===== src/rtl/inv_edge_meter_if.sv =====
// inv_edge_meter_if: control, cell-sample and result signals of the edge meter
interface inv_edge_meter_if #(
  parameter int CNT_W = 16,
  parameter int WIN_W = 16
);
  logic             start;
  logic [WIN_W-1:0] window_len;
  logic             y_in;
  logic             busy;
  logic             done;
  logic [CNT_W-1:0] rise_count;
  logic [CNT_W-1:0] fall_count;
  logic             overflow;
  modport master (output start, window_len, y_in, input busy, done, rise_count, fall_count, overflow);
  modport slave  (input start, window_len, y_in, output busy, done, rise_count, fall_count, overflow);
endinterface


===== src/rtl/inv_edge_meter.sv =====
// inv_edge_meter: counts rising/falling transitions of the inverter cell output over a programmable window
module inv_edge_meter #(
  parameter int CNT_W = 16,
  parameter int WIN_W = 16
) (
`ifdef USE_POWER_PINS
  inout wire vccd1,
  inout wire vssd1,
`endif
  input logic            clk,
  input logic            rst_n,
  inv_edge_meter_if.slave bus
);
  typedef enum logic [1:0] {IDLE, ARM, MEAS, DONE} state_t;
  state_t           r_state, w_next;
  logic [WIN_W-1:0] r_remaining;
  logic [CNT_W-1:0] r_rise, r_fall;
  logic             r_ovf, r_y_q;
  logic             w_busy, w_done, w_rise_ev, w_fall_ev;
  always_ff @(posedge clk or negedge rst_n)
    if (!rst_n) r_state <= IDLE;
    else        r_state <= w_next;
  always_comb
    w_next = (r_state == IDLE) ? (bus.start ? ARM : IDLE) :
             (r_state == ARM)  ? ((r_remaining == '0) ? DONE : MEAS) :
             (r_state == MEAS) ? ((r_remaining == WIN_W'(1)) ? DONE : MEAS) : IDLE;
  always_comb begin
    w_busy = (r_state == ARM) || (r_state == MEAS);
    w_done = (r_state == DONE);
  end
  assign w_rise_ev = (r_state == MEAS) &&  bus.y_in && !r_y_q;
  assign w_fall_ev = (r_state == MEAS) && !bus.y_in &&  r_y_q;
  // A saturated counter holds and flags overflow instead of wrapping.
  always_ff @(posedge clk or negedge rst_n)
    if (!rst_n) begin
      r_remaining <= '0;
      r_rise      <= '0;
      r_fall      <= '0;
      r_ovf       <= 1'b0;
      r_y_q       <= 1'b0;
    end else if (r_state == IDLE) begin
      if (bus.start) begin
        r_remaining <= bus.window_len;
        r_rise      <= '0;
        r_fall      <= '0;
        r_ovf       <= 1'b0;
      end
    end else if (r_state == ARM) begin
      r_y_q <= bus.y_in;
    end else if (r_state == MEAS) begin
      r_y_q       <= bus.y_in;
      r_remaining <= (r_remaining == '0) ? '0 : r_remaining - WIN_W'(1);
      if (w_rise_ev) begin
        if (r_rise == '1) r_ovf  <= 1'b1;
        else              r_rise <= r_rise + CNT_W'(1);
      end
      if (w_fall_ev) begin
        if (r_fall == '1) r_ovf  <= 1'b1;
        else              r_fall <= r_fall + CNT_W'(1);
      end
    end
  assign bus.busy       = w_busy;
  assign bus.done       = w_done;
  assign bus.rise_count = r_rise;
  assign bus.fall_count = r_fall;
  assign bus.overflow   = r_ovf;
endmodule


===== src/flat_wrapper.sv =====
// flat-port wrapper written by rule: the top's interface ports become plain ports
module inv_edge_meter_flat 
#(
  parameter int CNT_W = 16,
  parameter int WIN_W = 16
)
  (clk, rst_n, bus_start, bus_window_len, bus_y_in, bus_busy, bus_done, bus_rise_count, bus_fall_count, bus_overflow);
  inv_edge_meter_if #(.CNT_W(CNT_W), .WIN_W(WIN_W)) bus_i ();
  input logic clk;
  input logic rst_n;
  input wire logic [$bits(bus_i.start)-1:0] bus_start;
  input wire logic [$bits(bus_i.window_len)-1:0] bus_window_len;
  input wire logic [$bits(bus_i.y_in)-1:0] bus_y_in;
  output wire logic [$bits(bus_i.busy)-1:0] bus_busy;
  output wire logic [$bits(bus_i.done)-1:0] bus_done;
  output wire logic [$bits(bus_i.rise_count)-1:0] bus_rise_count;
  output wire logic [$bits(bus_i.fall_count)-1:0] bus_fall_count;
  output wire logic [$bits(bus_i.overflow)-1:0] bus_overflow;
  assign bus_i.start = bus_start;
  assign bus_i.window_len = bus_window_len;
  assign bus_i.y_in = bus_y_in;
  assign bus_busy = bus_i.busy;
  assign bus_done = bus_i.done;
  assign bus_rise_count = bus_i.rise_count;
  assign bus_fall_count = bus_i.fall_count;
  assign bus_overflow = bus_i.overflow;
  inv_edge_meter #(.CNT_W(CNT_W), .WIN_W(WIN_W)) u_core (.clk(clk), .rst_n(rst_n), .bus(bus_i));
endmodule

===== config.mk =====
export PLATFORM = ihp-sg13g2
export DESIGN_NAME = inv_edge_meter_flat
export DESIGN_NICKNAME = d
export VERILOG_FILES = /design/src/rtl/inv_edge_meter_if.sv /design/src/rtl/inv_edge_meter.sv /design/src/flat_wrapper.sv
export SDC_FILE = /design/constraint.sdc
export NUM_CORES = 1
export LEC_CHECK = 0
export BUFFER_PORTS_ARGS = -buffer_cell sg13g2_buf_2
export CAP_MARGIN = 20
export CORE_UTILIZATION = 55
export CTS_CLUSTER_SIZE = 8
export DETAILED_ROUTE_END_ITERATION = 12
export PLACE_DENSITY = 0.75
export SLEW_MARGIN = 25
export SYNTH_ARGS = -nofsm -noshare
export SYNTH_HDL_FRONTEND = slang
export SYNTH_SLANG_ARGS = --single-unit

===== constraint.sdc =====
create_clock -name clk -period 4.14 [get_ports clk]
set_input_delay 0.828 -clock clk [delete_from_list [all_inputs] [get_ports clk]]
set_output_delay 0.828 -clock clk [all_outputs]
set_load 0.01 [all_outputs]

### Word-level counts from Yosys, hierarchy flattened

Cells that the tools add are included.

| cells by class | value |
|---|---|
| $add $sub $neg | 3 |
| equality and inequality tests | 10 |
| multiplexer cells | 32 |
| bitwise logic cells | 1 |
| reduce and logical (&&, ||, !) cells | 17 |

Operators by type and width:

| kind | number |
|---|---|
| two-way mux 16 bit | 16 |
| adder 16 x 1 -> 16 bit (second input constant) | 2 |
| == test 16 bit (second input constant) | 2 |
| == test 16 x 1 -> 1 bit (second input constant) | 1 |
| logical NOT 16 bit | 1 |
| subtractor 16 x 1 -> 16 bit (second input constant) | 1 |
| two-way mux 1 bit | 13 |
| AND reduction 5 bit | 2 |
| nonzero test 2 bit | 4 |
| two-way mux 2 bit | 3 |
| == test 2 bit (second input constant) | 2 |
| logical AND 1 bit | 4 |
| != test 2 x 1 -> 1 bit (second input constant) | 2 |
| != test 2 bit (second input constant) | 2 |
| AND reduction 3 bit | 1 |
| == test 2 x 1 -> 1 bit (second input constant) | 1 |
| logical NOT 1 bit | 2 |
| logical NOT 2 bit | 1 |
| AND reduction 2 bit | 1 |
| logical OR 1 bit | 1 |
| inverter 1 bit | 1 |

| word-level totals | value |
|---|---|
| register bits after elaboration | 52 |
| input port bits | 20 |
| output and inout port bits | 35 |
| word-level logic and storage cells | 69 |

### Logic depth before layout (Yosys ltp)

Gate-level depths: netlist of the first run.

| depth | value |
|---|---|
| depth after elaboration | 9 |
| mapped depth | 8 |
| gate-level depth less buffers | 5 |

### Least setup slack after synthesis of the first run

No wires, ideal clock.

| path | value |
|---|---|
| path type | in2reg |
| start point | input bus_y_in |
| end point | register u_core.r_rise[11], in the netlist u_core.bus.rise_count[11] |
| setup time | 0.129 ns |
| arrival time | 1.551 ns |
| required time | 4.011 ns |
| slack | 2.461 ns |
| stages | 6 |
| path buffers | 1 |
| cells stage by stage | nand2b_1 nor3_2 buf_1 nand4_1 nand3b_1 o21ai_1 |

| on the way | value |
|---|---|
| longest elaborated chain between the ends | 4 |

Ends and longest elaborated chain:

| element | line | text |
|---|---|---|
| from (decl) | flat_wrapper.sv:13 | `input wire logic [$bits(bus_i.y_in)-1:0] bus_y_in;` |
| logical AND 1 bit (2 in a row) | inv_edge_meter.sv:31 | `assign w_rise_ev = (r_state == MEAS) && bus.y_in && !r_y_q;` |
| nonzero test 2 bit (no source line) | -- |  |
| AND reduction 5 bit (no source line) | -- |  |
| to (signal assigned) | inv_edge_meter.sv:55 | `else r_rise <= r_rise + CNT_W'(1);` |
| to (decl) | inv_edge_meter.sv:17 | `logic [CNT_W-1:0] r_rise, r_fall;` |

No other way between the ends.
A chain may end at the register's enable or synchronous reset.

### Final worst setup path of the first run

| path | value |
|---|---|
| start point | register u_core.r_state[1] |
| end point | output bus_busy |

| on the way | value |
|---|---|
| longest elaborated chain between the ends | 2 |
| elaborated cells on any way between the ends | 3 |
| those cells by class | eq/ne (2); reduce/logical (1) |

Ends and longest elaborated chain:

| element | line | text |
|---|---|---|
| from (decl) | inv_edge_meter.sv:15 | `state_t r_state, w_next;` |
| from (signal assigned) | inv_edge_meter.sv:22 | `else r_state <= w_next;` |
| == test 2 x 1 -> 1 bit or == test 2 bit (tied branches) | inv_edge_meter.sv:28 | `w_busy = (r_state == ARM) \|\| (r_state == MEAS);` |
| logical OR 1 bit * | inv_edge_meter.sv:28 |  |
| to (decl) | flat_wrapper.sv:14 | `output wire logic [$bits(bus_i.busy)-1:0] bus_busy;` |

Every way passes the cells marked *; elsewhere a longest branch is shown, timed or not.

==> results of run 1 <==
## worst paths after layout
kind                                            from                        to  slack [ns]  depth (start not counted)
setup reg to reg           u_core.bus.rise_count[14]  u_core.bus.rise_count[5]        2.37                          6
max in group asynchronous                      rst_n  u_core.bus.rise_count[5]        2.50                          4
setup / recovery                   u_core.r_state[1]                  bus_busy        2.25                          5
hold / removal                 u_core.r_remaining[9]     u_core.r_remaining[9]        0.31                          2
hold reg to reg                u_core.r_remaining[9]     u_core.r_remaining[9]        0.31                          2
min in group asynchronous                      rst_n  u_core.bus.fall_count[4]        0.83                          1
## stage by stage
stage / cell area [sq um] / power, W / hold slack, ns
floorplan: 5620 / 0.000953 / 0.277
global placement: 6090 / 0.00103 / 0.292
detailed placement: 6090 / 0.00104 / 0.295
CTS: 6240 / 0.00123 / 0.309
global route: 6240 / 0.00128 / 0.338
finish: 6240 / 0.00123 / 0.313
## placed cells by master (no fill, tap or decap)
master / count
or2_1: 5
nor4_1: 8
a221oi_1: 6
and2_1: 15
or4_1: 2
nand2_1: 27
nand3_1: 27
o21ai_1: 31
a21oi_1: 35
and4_2: 3
nand3b_1: 3
nand2b_1: 7
and3_1: 6
buf_4: 9
nand4_1: 21
nor3_1: 14
mux2_1: 9
inv_1: 26
or3_1: 3
buf_1: 23
buf_2: 54
a21o_1: 7
nor3_2: 1
dfrbpq_1: 52
a22oi_1: 21
nor2_1: 22
nor2b_1: 7
## power groups by stage
stage                     Sequential, W  Combinational [W]  Clock [W]
after floorplan                0.000856          0.0000969          0
after detailed placement       0.000864           0.000176          0
after global placement         0.000861           0.000171          0
final                          0.000856           0.000175   0.000196
after CTS                      0.000855           0.000176   0.000202
after global routing           0.000866           0.000195   0.000221
## final cells by class
cell class	count	area, sq um	area share [%]
Multi-Input combinational cell	280	2770	44.3
Sequential cell	52	2550	40.8
Timing Repair Buffer	77	657	10.5
Clock buffer	9	131	2.09
Inverter	22	120	1.92
Clock inverter	4	21.8	0.349
## kinds of logic (layout without fill, tap and decap cells)
kind of cell | count (synthesis) | after routing | synth area share (%)
simple gates | 171 | 171 | 28.4
compound gates | 100 | 100 | 17.8
flops | 52 | 52 | 45.3
buf+inv | 39 | 112 | 5.49
mux | 9 | 9 | 2.91
## sequential cells by signal (all words and copies together) (netlist names)
register	flops
u_core.bus.fall_count	16
u_core.bus.overflow	1
u_core.bus.rise_count	16
u_core.r_remaining	16
u_core.r_state	2
u_core.r_y_q	1
## worst max-delay path, delay by kind of cell, from the launching register on
family	cells	cell delay (ns)
buf+inv	3	0.41
flops	1	0.24
simple gates	2	0.18
## routing by layer
metal	track usage, %	up-vias	share of wire (%)
Metal1	-	1538	-
Metal2	22.5	1388	50
Metal3	13.2	92	44
Metal4	0.127	0	5.5
Metal5	0	-	0
==> results.toml, run 1 <==
[logic_synthesis]
seq_area_frac_synth_pct = 45.3
postSynthCellCount = 371
syn_nets = 391
synth.most_common_cell = "dfrbpq_1"
avgSynthCellArea_sq_um = 15.2
netlist_area_sq_um = 5620
yosysTopAreaCell = "dfrbpq_1"
synthTopCellsByCount = "dfrbpq_1, a21oi_1, o21ai_1"
synth_ff_type = "dfrbpq_1"
ys_ff_latch = 52
synth_top_area_share_pct = 45.3
synth_cell_types = 26
synth_warnings = 1
synth_area_leaders = "dfrbpq_1, a21oi_1, o21ai_1, nand3_1, nand4_1"

[placement]
dp_hpwl_um = 8580
place_congestion = 0.480
dp.cells = 431
dp_slack_ns = 2.11
io_buffers = 54

[cts]
clock_path_buffers = 2
cts.sinks = 52
postCtsSetupRepairBufs = 0
insertion_delay_ns = 0.24
cts.htree.levels = 3
hold_buffers = 0
ctsResizeCount = 0
tritoncts = "built"
clk_pin_slew_ns = 0.05
cts_root_buffer = "buf_4"
numCtsBuffers = 9

[power]
p_per_area_nw_per_um2 = 196
switching_share_pct = 22.0
internal_power_w = 0.000957
combPwrFrac_pct = 14.2
leakagePower_nw = 254
vdd_ir_drop_max_mv = 1.83
switchingPower_w = 0.000270
p_clk_share_pct = 16.0
seqPwrFrac_pct = 69.8

[grt]
grt_pass1_wl_um = 18400
grt_max_degree = 9
grt_usage_pct = 8.69
gr-total-overflow = 0
grt_antenna_before_repair = 0
grt_pass1_vias = 3010

[worst_setup_path]
crit_path_top_delay_cell = "dfrbpq_1"
crit_chain = "buf_1, inv_1, nand2_1, nand2_1, buf_2"
cp-end-kind = "output pin"
crit_path_frequent_cell = "nand2_1"
worstPathRequired_ns = 3.31
path_max_fanout = 8
path_class = "reg2out"
startpoint_type = "flip-flop"
critPathMaxStageDelay_ns = 0.24
arrival_ns = 1.07

[routing]
metal2_length_um = 5680
firstDrtPassIters = 4
final_antenna_net_count = 0
drcViolationCount = 0
vias = 3018
wl_metal4_um = 620
dr.first_iter.drc_count = 158
wirelength_um = 11300
wl_per_cell_um = 25.4
routed-wl-metal3_um = 4960
drt-vias-per-instance = 6.80

[cells_and_area]
fillCellCount = 546
nNetsFinal = 462
antenna_cells = 0
fin_util_pct = 63.0
area_growth_pct = 11.0
finalNonFillerCells = 444
drive_gt1_share_pct = 15.1

[die]
start_util_pct = 56.7
core_sq_um = 9910
die_w_um = 136
die_h_um = 136
nWellTaps = 0
num_rows = 26
die_area_sq_um = 18500
ios = 55

[timing]
relSlewSlack_pct = 81.6
timing.final.ws_setup_ns = 2.25
skew_ns = 0.00432
fin_crit_ns = 1.89
setup_viol = 0
rsz0062_at_grt = "no"
hold_viol = 0
fmax_mhz = 528
finalMaxSlewViolations = 0
worst_slew_pin_slew_ns = 0.460
finalSetupTns_ns = 0
drv_fanout = 0
period_share_pct = 45.8

[min_path]
hold_class = "reg2reg"

[run_status]
outcome = "finished, final reports clean"

[flow_run]
cap_viol_max_count = 0
No activity file was read; power rests on OpenSTA's default activity.
==> run 2, diff against run 1 <==
Settings changed: CORE_UTILIZATION 55 to 52, PLACE_DENSITY 0.75 to 0.74.
Clock period 4.14 ns to 1.5 ns, I/O delays scaled along.
==> run 2 against run 1 <==
  * Sequential share of layout area down 1.0 points
  * Sequential power rose to 2.8 times the previous value
  * Design area is 2.6% higher
  * Die area grew 4.3%
==> results.toml, run 2 (synthesis gave the netlist of run 1 again) <==
[run_status]
outcome = "finished, final reports clean"

[timing]
hold_slack_ns = 0.228
skew_ns = 0.00506
finalSetupTns_ns = 0
worst_slew_pin_slew_ns = 0.276
fin_crit_ns = 1.36
relSlewSlack_pct = 89.0
fmax_mhz = 737
drv_fanout = 0
finalMaxSlewViolations = 0
hold_viol = 0
rsz0062_at_grt = "no"
setup_viol = 0
period_share_pct = 90.4

[die]
die_area_sq_um = 19300
nWellTaps = 0
die_w_um = 139
core_sq_um = 10600
start_util_pct = 53.1
num_rows = 27
die_h_um = 139
ios = 55

[cells_and_area]
drive_gt1_share_pct = 15.7
final_common_cell = "buf_2"
antenna_cells = 0
area_growth_pct = 13.9
fin_util_pct = 60.5
layout_common_cells = "buf_2, dfrbpq_1, buf_1"
nNetsFinal = 482

[worst_setup_path]
startpoint = "u_core.r_state[1]"
reg2reg_from = "u_core.r_state[1]"
worstPathRequired_ns = 1.62
arrival_ns = 1.47
path_max_fanout = 8
cp-end-kind = "flip-flop"
startpoint_type = "flip-flop"
path_class = "reg2reg"

[power]
p_per_area_nw_per_um2 = 530
combPwrFrac_pct = 14.6
switchingPower_w = 0.000743
p_clk_share_pct = 15.5
vdd_ir_drop_max_mv = 7.41
leakagePower_nw = 284
switching_share_pct = 21.9
internal_power_w = 0.00265
seqPwrFrac_pct = 69.9

[cts]
cts.sinks = 52
numCtsBuffers = 9
cts.htree.levels = 3
clk_pin_slew_ns = 0.05
hold_buffers = 0
clock_path_buffers = 2
insertion_delay_ns = 0.23
tritoncts = "built"
cts_root_buffer = "buf_4"

[routing]
dr.first_iter.drc_count = 243
drcViolationCount = 0
vias = 3145
wirelength_um = 11600
metal2_length_um = 5760
final_antenna_net_count = 0
firstDrtPassIters = 4
routed-wl-metal3_um = 5180
drt-vias-per-instance = 6.78
wl_metal4_um = 641
wl_per_cell_um = 25.0

[grt]
grt_usage_pct = 8.32
gr-total-overflow = 0
grt_max_degree = 9
grt_pass1_vias = 3152
grt_antenna_before_repair = 0
grt_pass1_wl_um = 19000

[placement]
place_congestion = 0.478
dp_hpwl_um = 8940
io_buffers = 54

[min_path]
hp-start = "bus_window_len[15]"
hold_class = "in2reg"

[flow_run]
cap_viol_max_count = 0
[run 2: cell count changes in the layout (fill, tap and decap cells not counted), sizes merged]
cell,previous run,this run
buf,86,106
[run 2: worst paths after layout]
check / depth (start not counted) / end / slack (ns)
setup / recovery: 6 / u_core.bus.fall_count[11] / 0.14
hold / removal: 3 / u_core.r_remaining[15] / 0.23
setup reg to reg: 6 / u_core.bus.fall_count[11] / 0.14
hold reg to reg: 2 / u_core.r_remaining[9] / 0.32
max in group asynchronous: 3 / u_core.bus.fall_count[7] / 0.75
min in group asynchronous: 1 / u_core.r_remaining[6] / 0.30
[run 2: area by class of cell]
type	instances	area, sq um
Clock buffer	9	131
Clock inverter	4	21.8
Fill cell	602	4180
Inverter	22	120
Multi-Input combinational cell	280	2770
Sequential cell	52	2550
Timing Repair Buffer	97	818
[run 2: repair_timing]
action | CTS | global route
setup buffers | 0 | 2
setup endpoints to repair | 0 | 2
resized for setup | 0 | 1
endpoints found under the hold margin | 0 | 0
[run 2: critical path: stages, from the launching register on]
cell      delay [ns]
dfrbpq_1        0.23
nor2b_1         0.27
nand2_1         0.22
o21ai_1         0.13
buf_1           0.19
o21ai_1         0.09
mux2_1          0.12
[run 2: power by group through the flow]
stage | clock network (W) | registers [W] | logic, W
after floorplan | 0 | 0.00236 | 0.000267
after global placement | 0 | 0.00238 | 0.000487
after detailed placement | 0 | 0.00239 | 0.000496
after CTS | 0.000539 | 0.00236 | 0.000499
after global routing | 0.000589 | 0.00240 | 0.000554
final | 0.000526 | 0.00237 | 0.000496
[run 2: through the flow]
step / cell area, sq um / cells / power [W] / setup WS [ns]
5_1_grt: 6400 / 464 / 0.00354 / 0.0101
3_3_place_gp: 6230 / 449 / 0.00286 / 0.167
3_5_place_dp: 6230 / 449 / 0.00288 / 0.134
6_report: 6400 / 464 / 0.00339 / 0.144
4_1_cts: 6390 / 462 / 0.00340 / 0.0884
2_1_floorplan: 5620 / 371 / 0.00263 / 0.124
[run 2: metal layers]
layer   part of all wire (%)  vias to the layer above  GRT usage, %
Metal1                     -                     1577             -
Metal2                    50                     1455          21.0
Metal3                    45                      113          13.1
Metal4                   5.5                        0         0.193
Metal5                     0                        -             0
==> run 3, diff against run 2 <==
Clock period 1.5 ns to 1.1 ns, I/O delays scaled along.
==> run 3 against run 2 <==
  * The run now ends with negative setup slack unresolved
  * Sequential power rose by 32%
  * Wire length rose by 18%
  * Clock skew rose by 0.0046 ns
  * Combinational power rose by 110%
  * Via count rose by 16%
  * Flip-flop and latch count did not move
  * Fmax rose by 13%
==> results.toml, run 3 (synthesis gave the netlist of run 1 again) <==
[cells_and_area]
nNetsFinal = 596
final_common_cell = "buf_1"
drive_gt1_share_pct = 30.3
area_growth_pct = 38.1
antenna_cells = 0
fillCellCount = 507
finalNonFillerCells = 581
layout_common_cells = "buf_1, buf_2, o21ai_1"

[die]
nWellTaps = 0
start_util_pct = 53.1
num_rows = 27
die_area_sq_um = 19300
ios = 55
die_h_um = 139
die_w_um = 139
core_sq_um = 10600

[routing]
firstDrtPassIters = 5
dr.first_iter.drc_count = 320
wirelength_um = 13700
drcViolationCount = 0
drt-vias-per-instance = 6.25
final_antenna_net_count = 0
vias = 3634
wl_per_cell_um = 23.5

[min_path]
hold_depth = 3
hp-start = "bus_window_len[15]"
holdPathEnd = "u_core.r_remaining[15]"
hold_class = "in2reg"

[timing]
fmax_mhz = 835
period_share_pct = 109
rsz0062_at_grt = "yes"
worst_slew_pin_slew_ns = 0.246
fin_crit_ns = 1.20
finalMaxSlewViolations = 0
relSlewSlack_pct = 90.2
setup_viol = 25
hold_viol = 0
skew_ns = 0.00964
drv_fanout = 0
timing.final.ws_setup_ns = -0.0969

[grt]
grt_pass1_vias = 3315
grt_antenna_before_repair = 0
grt_max_degree = 9
grt_usage_pct = 9.26
gr-total-overflow = 0
grt_pass1_wl_um = 20600

[cts]
tritoncts = "built"
clk_pin_slew_ns = 0.05
clock_path_buffers = 2
numCtsBuffers = 9
insertion_delay_ns = 0.24
hold_buffers = 0
cts.sinks = 52
cts_root_buffer = "buf_4"
cts.htree.levels = 3

[power]
seqPwrFrac_pct = 62.9
leakagePower_nw = 225
p_clk_share_pct = 15.6
internal_power_w = 0.00383
switching_share_pct = 22.7
total_power_w = 0.00496
combPwrFrac_pct = 21.4
switchingPower_w = 0.00113
p_per_area_nw_per_um2 = 638
vdd_ir_drop_max_mv = 7.83

[worst_setup_path]
path_class = "reg2reg"
startpoint_type = "flip-flop"
r2r_cells = 6
worstPathRequired_ns = 1.21
path_max_fanout = 8
arrival_ns = 1.31
reg2reg_from = "u_core.bus.rise_count[15]"
rrSetupSlack_ns = -0.1
cp-end-kind = "flip-flop"
reg2reg_to = "u_core.bus.rise_count[6]"

[run_status]
violations = "negative setup slack"
outcome = "finished, violations left"

[flow_run]
cap_viol_max_count = 0

[placement]
dp_hpwl_um = 10300
io_buffers = 54
dp.cells = 548
dp_slack_ns = -0.112
place_congestion = 0.484
-- run 3: changes by cell type in the layout (fill, tap and decap cells not counted), sizes merged --
cell  delta
buf    +117
-- run 3: worst max path at each step --
stage | end | slack [ns] | depth (start not counted) | start
final | u_core.bus.rise_count[6] | -0.1 | 6 | u_core.bus.rise_count[15]
after global routing | u_core.bus.rise_count[5] | -0.20 | 6 | u_core.bus.rise_count[9]
after CTS | u_core.bus.rise_count[6] | -0.08 | 6 | u_core.bus.rise_count[11]
after detailed placement | u_core.bus.rise_count[6] | -0.11 | 8 | bus_y_in
after global placement | u_core.bus.fall_count[12] | -0.09 | 6 | bus_y_in
after floorplan | u_core.bus.rise_count[7] | -0.21 | 6 | u_core.bus.rise_count[8]
-- run 3: per-layer routing --
| metal | wire [um] | vias to the layer above | share of wire [%] | global-route usage (%) |
|---|---|---|---|---|
| Metal5 | 0 | - | 0 | 0 |
| Metal4 | 932 | 0 | 6.8 | 0.386 |
| Metal3 | 5520 | 161 | 40 | 13.1 |
| Metal2 | 7210 | 1648 | 53 | 25.2 |
| Metal1 | - | 1825 | - | - |
-- run 3: critical path, stage by stage, from the launching register on --
cell      delay, ns
dfrbpq_2       0.19
and4_2         0.19
nand4_1        0.16
o21ai_1        0.22
buf_8          0.14
a221oi_1       0.08
a21oi_1        0.09
-- run 3: layout make-up --
cell class                      count  area, sq um  share of cell area [%]
Inverter                           22          122                    1.57
Timing Repair Buffer              211         1920                    24.7
Sequential cell                    52         2590                    33.4
Clock buffer                       12          152                    1.96
Clock inverter                      4         21.8                   0.280
Multi-Input combinational cell    280         2960                    38.1
-- run 3: repair_timing --
action,CTS,global route
setup endpoints to repair,32,51
pin swaps,25,31
endpoints found under the hold margin,0,0
setup buffers,3,14
gates resized for setup,26,46
-- run 3: power groups by stage --
| stage | combinational [W] | clock (W) | sequential [W] |
|---|---|---|---|
| after floorplan | 0.000374 | 0 | 0.00326 |
| after global placement | 0.000988 | 0 | 0.00313 |
| after detailed placement | 0.00102 | 0 | 0.00313 |
| after CTS | 0.00103 | 0.000791 | 0.00311 |
| after global routing | 0.00117 | 0.000862 | 0.00314 |
| final | 0.00106 | 0.000774 | 0.00312 |
-- run 3: through the flow --
| step | TNS, ns | util (%) | cell area (sq um) | hold slack [ns] |
|---|---|---|---|---|
| finish | -1.16 | 73.4 | 7760 | 0.137 |
| global route | -3.77 | 73.4 | 7760 | 0.109 |
| CTS | -0.898 | 70.5 | 7460 | 0.129 |
| detailed placement | -2.16 | 67.5 | 7150 | 0.312 |
| global placement | -1.43 | 67.5 | 7150 | 0.305 |
| floorplan | -2.35 | - | 5710 | 0.287 |
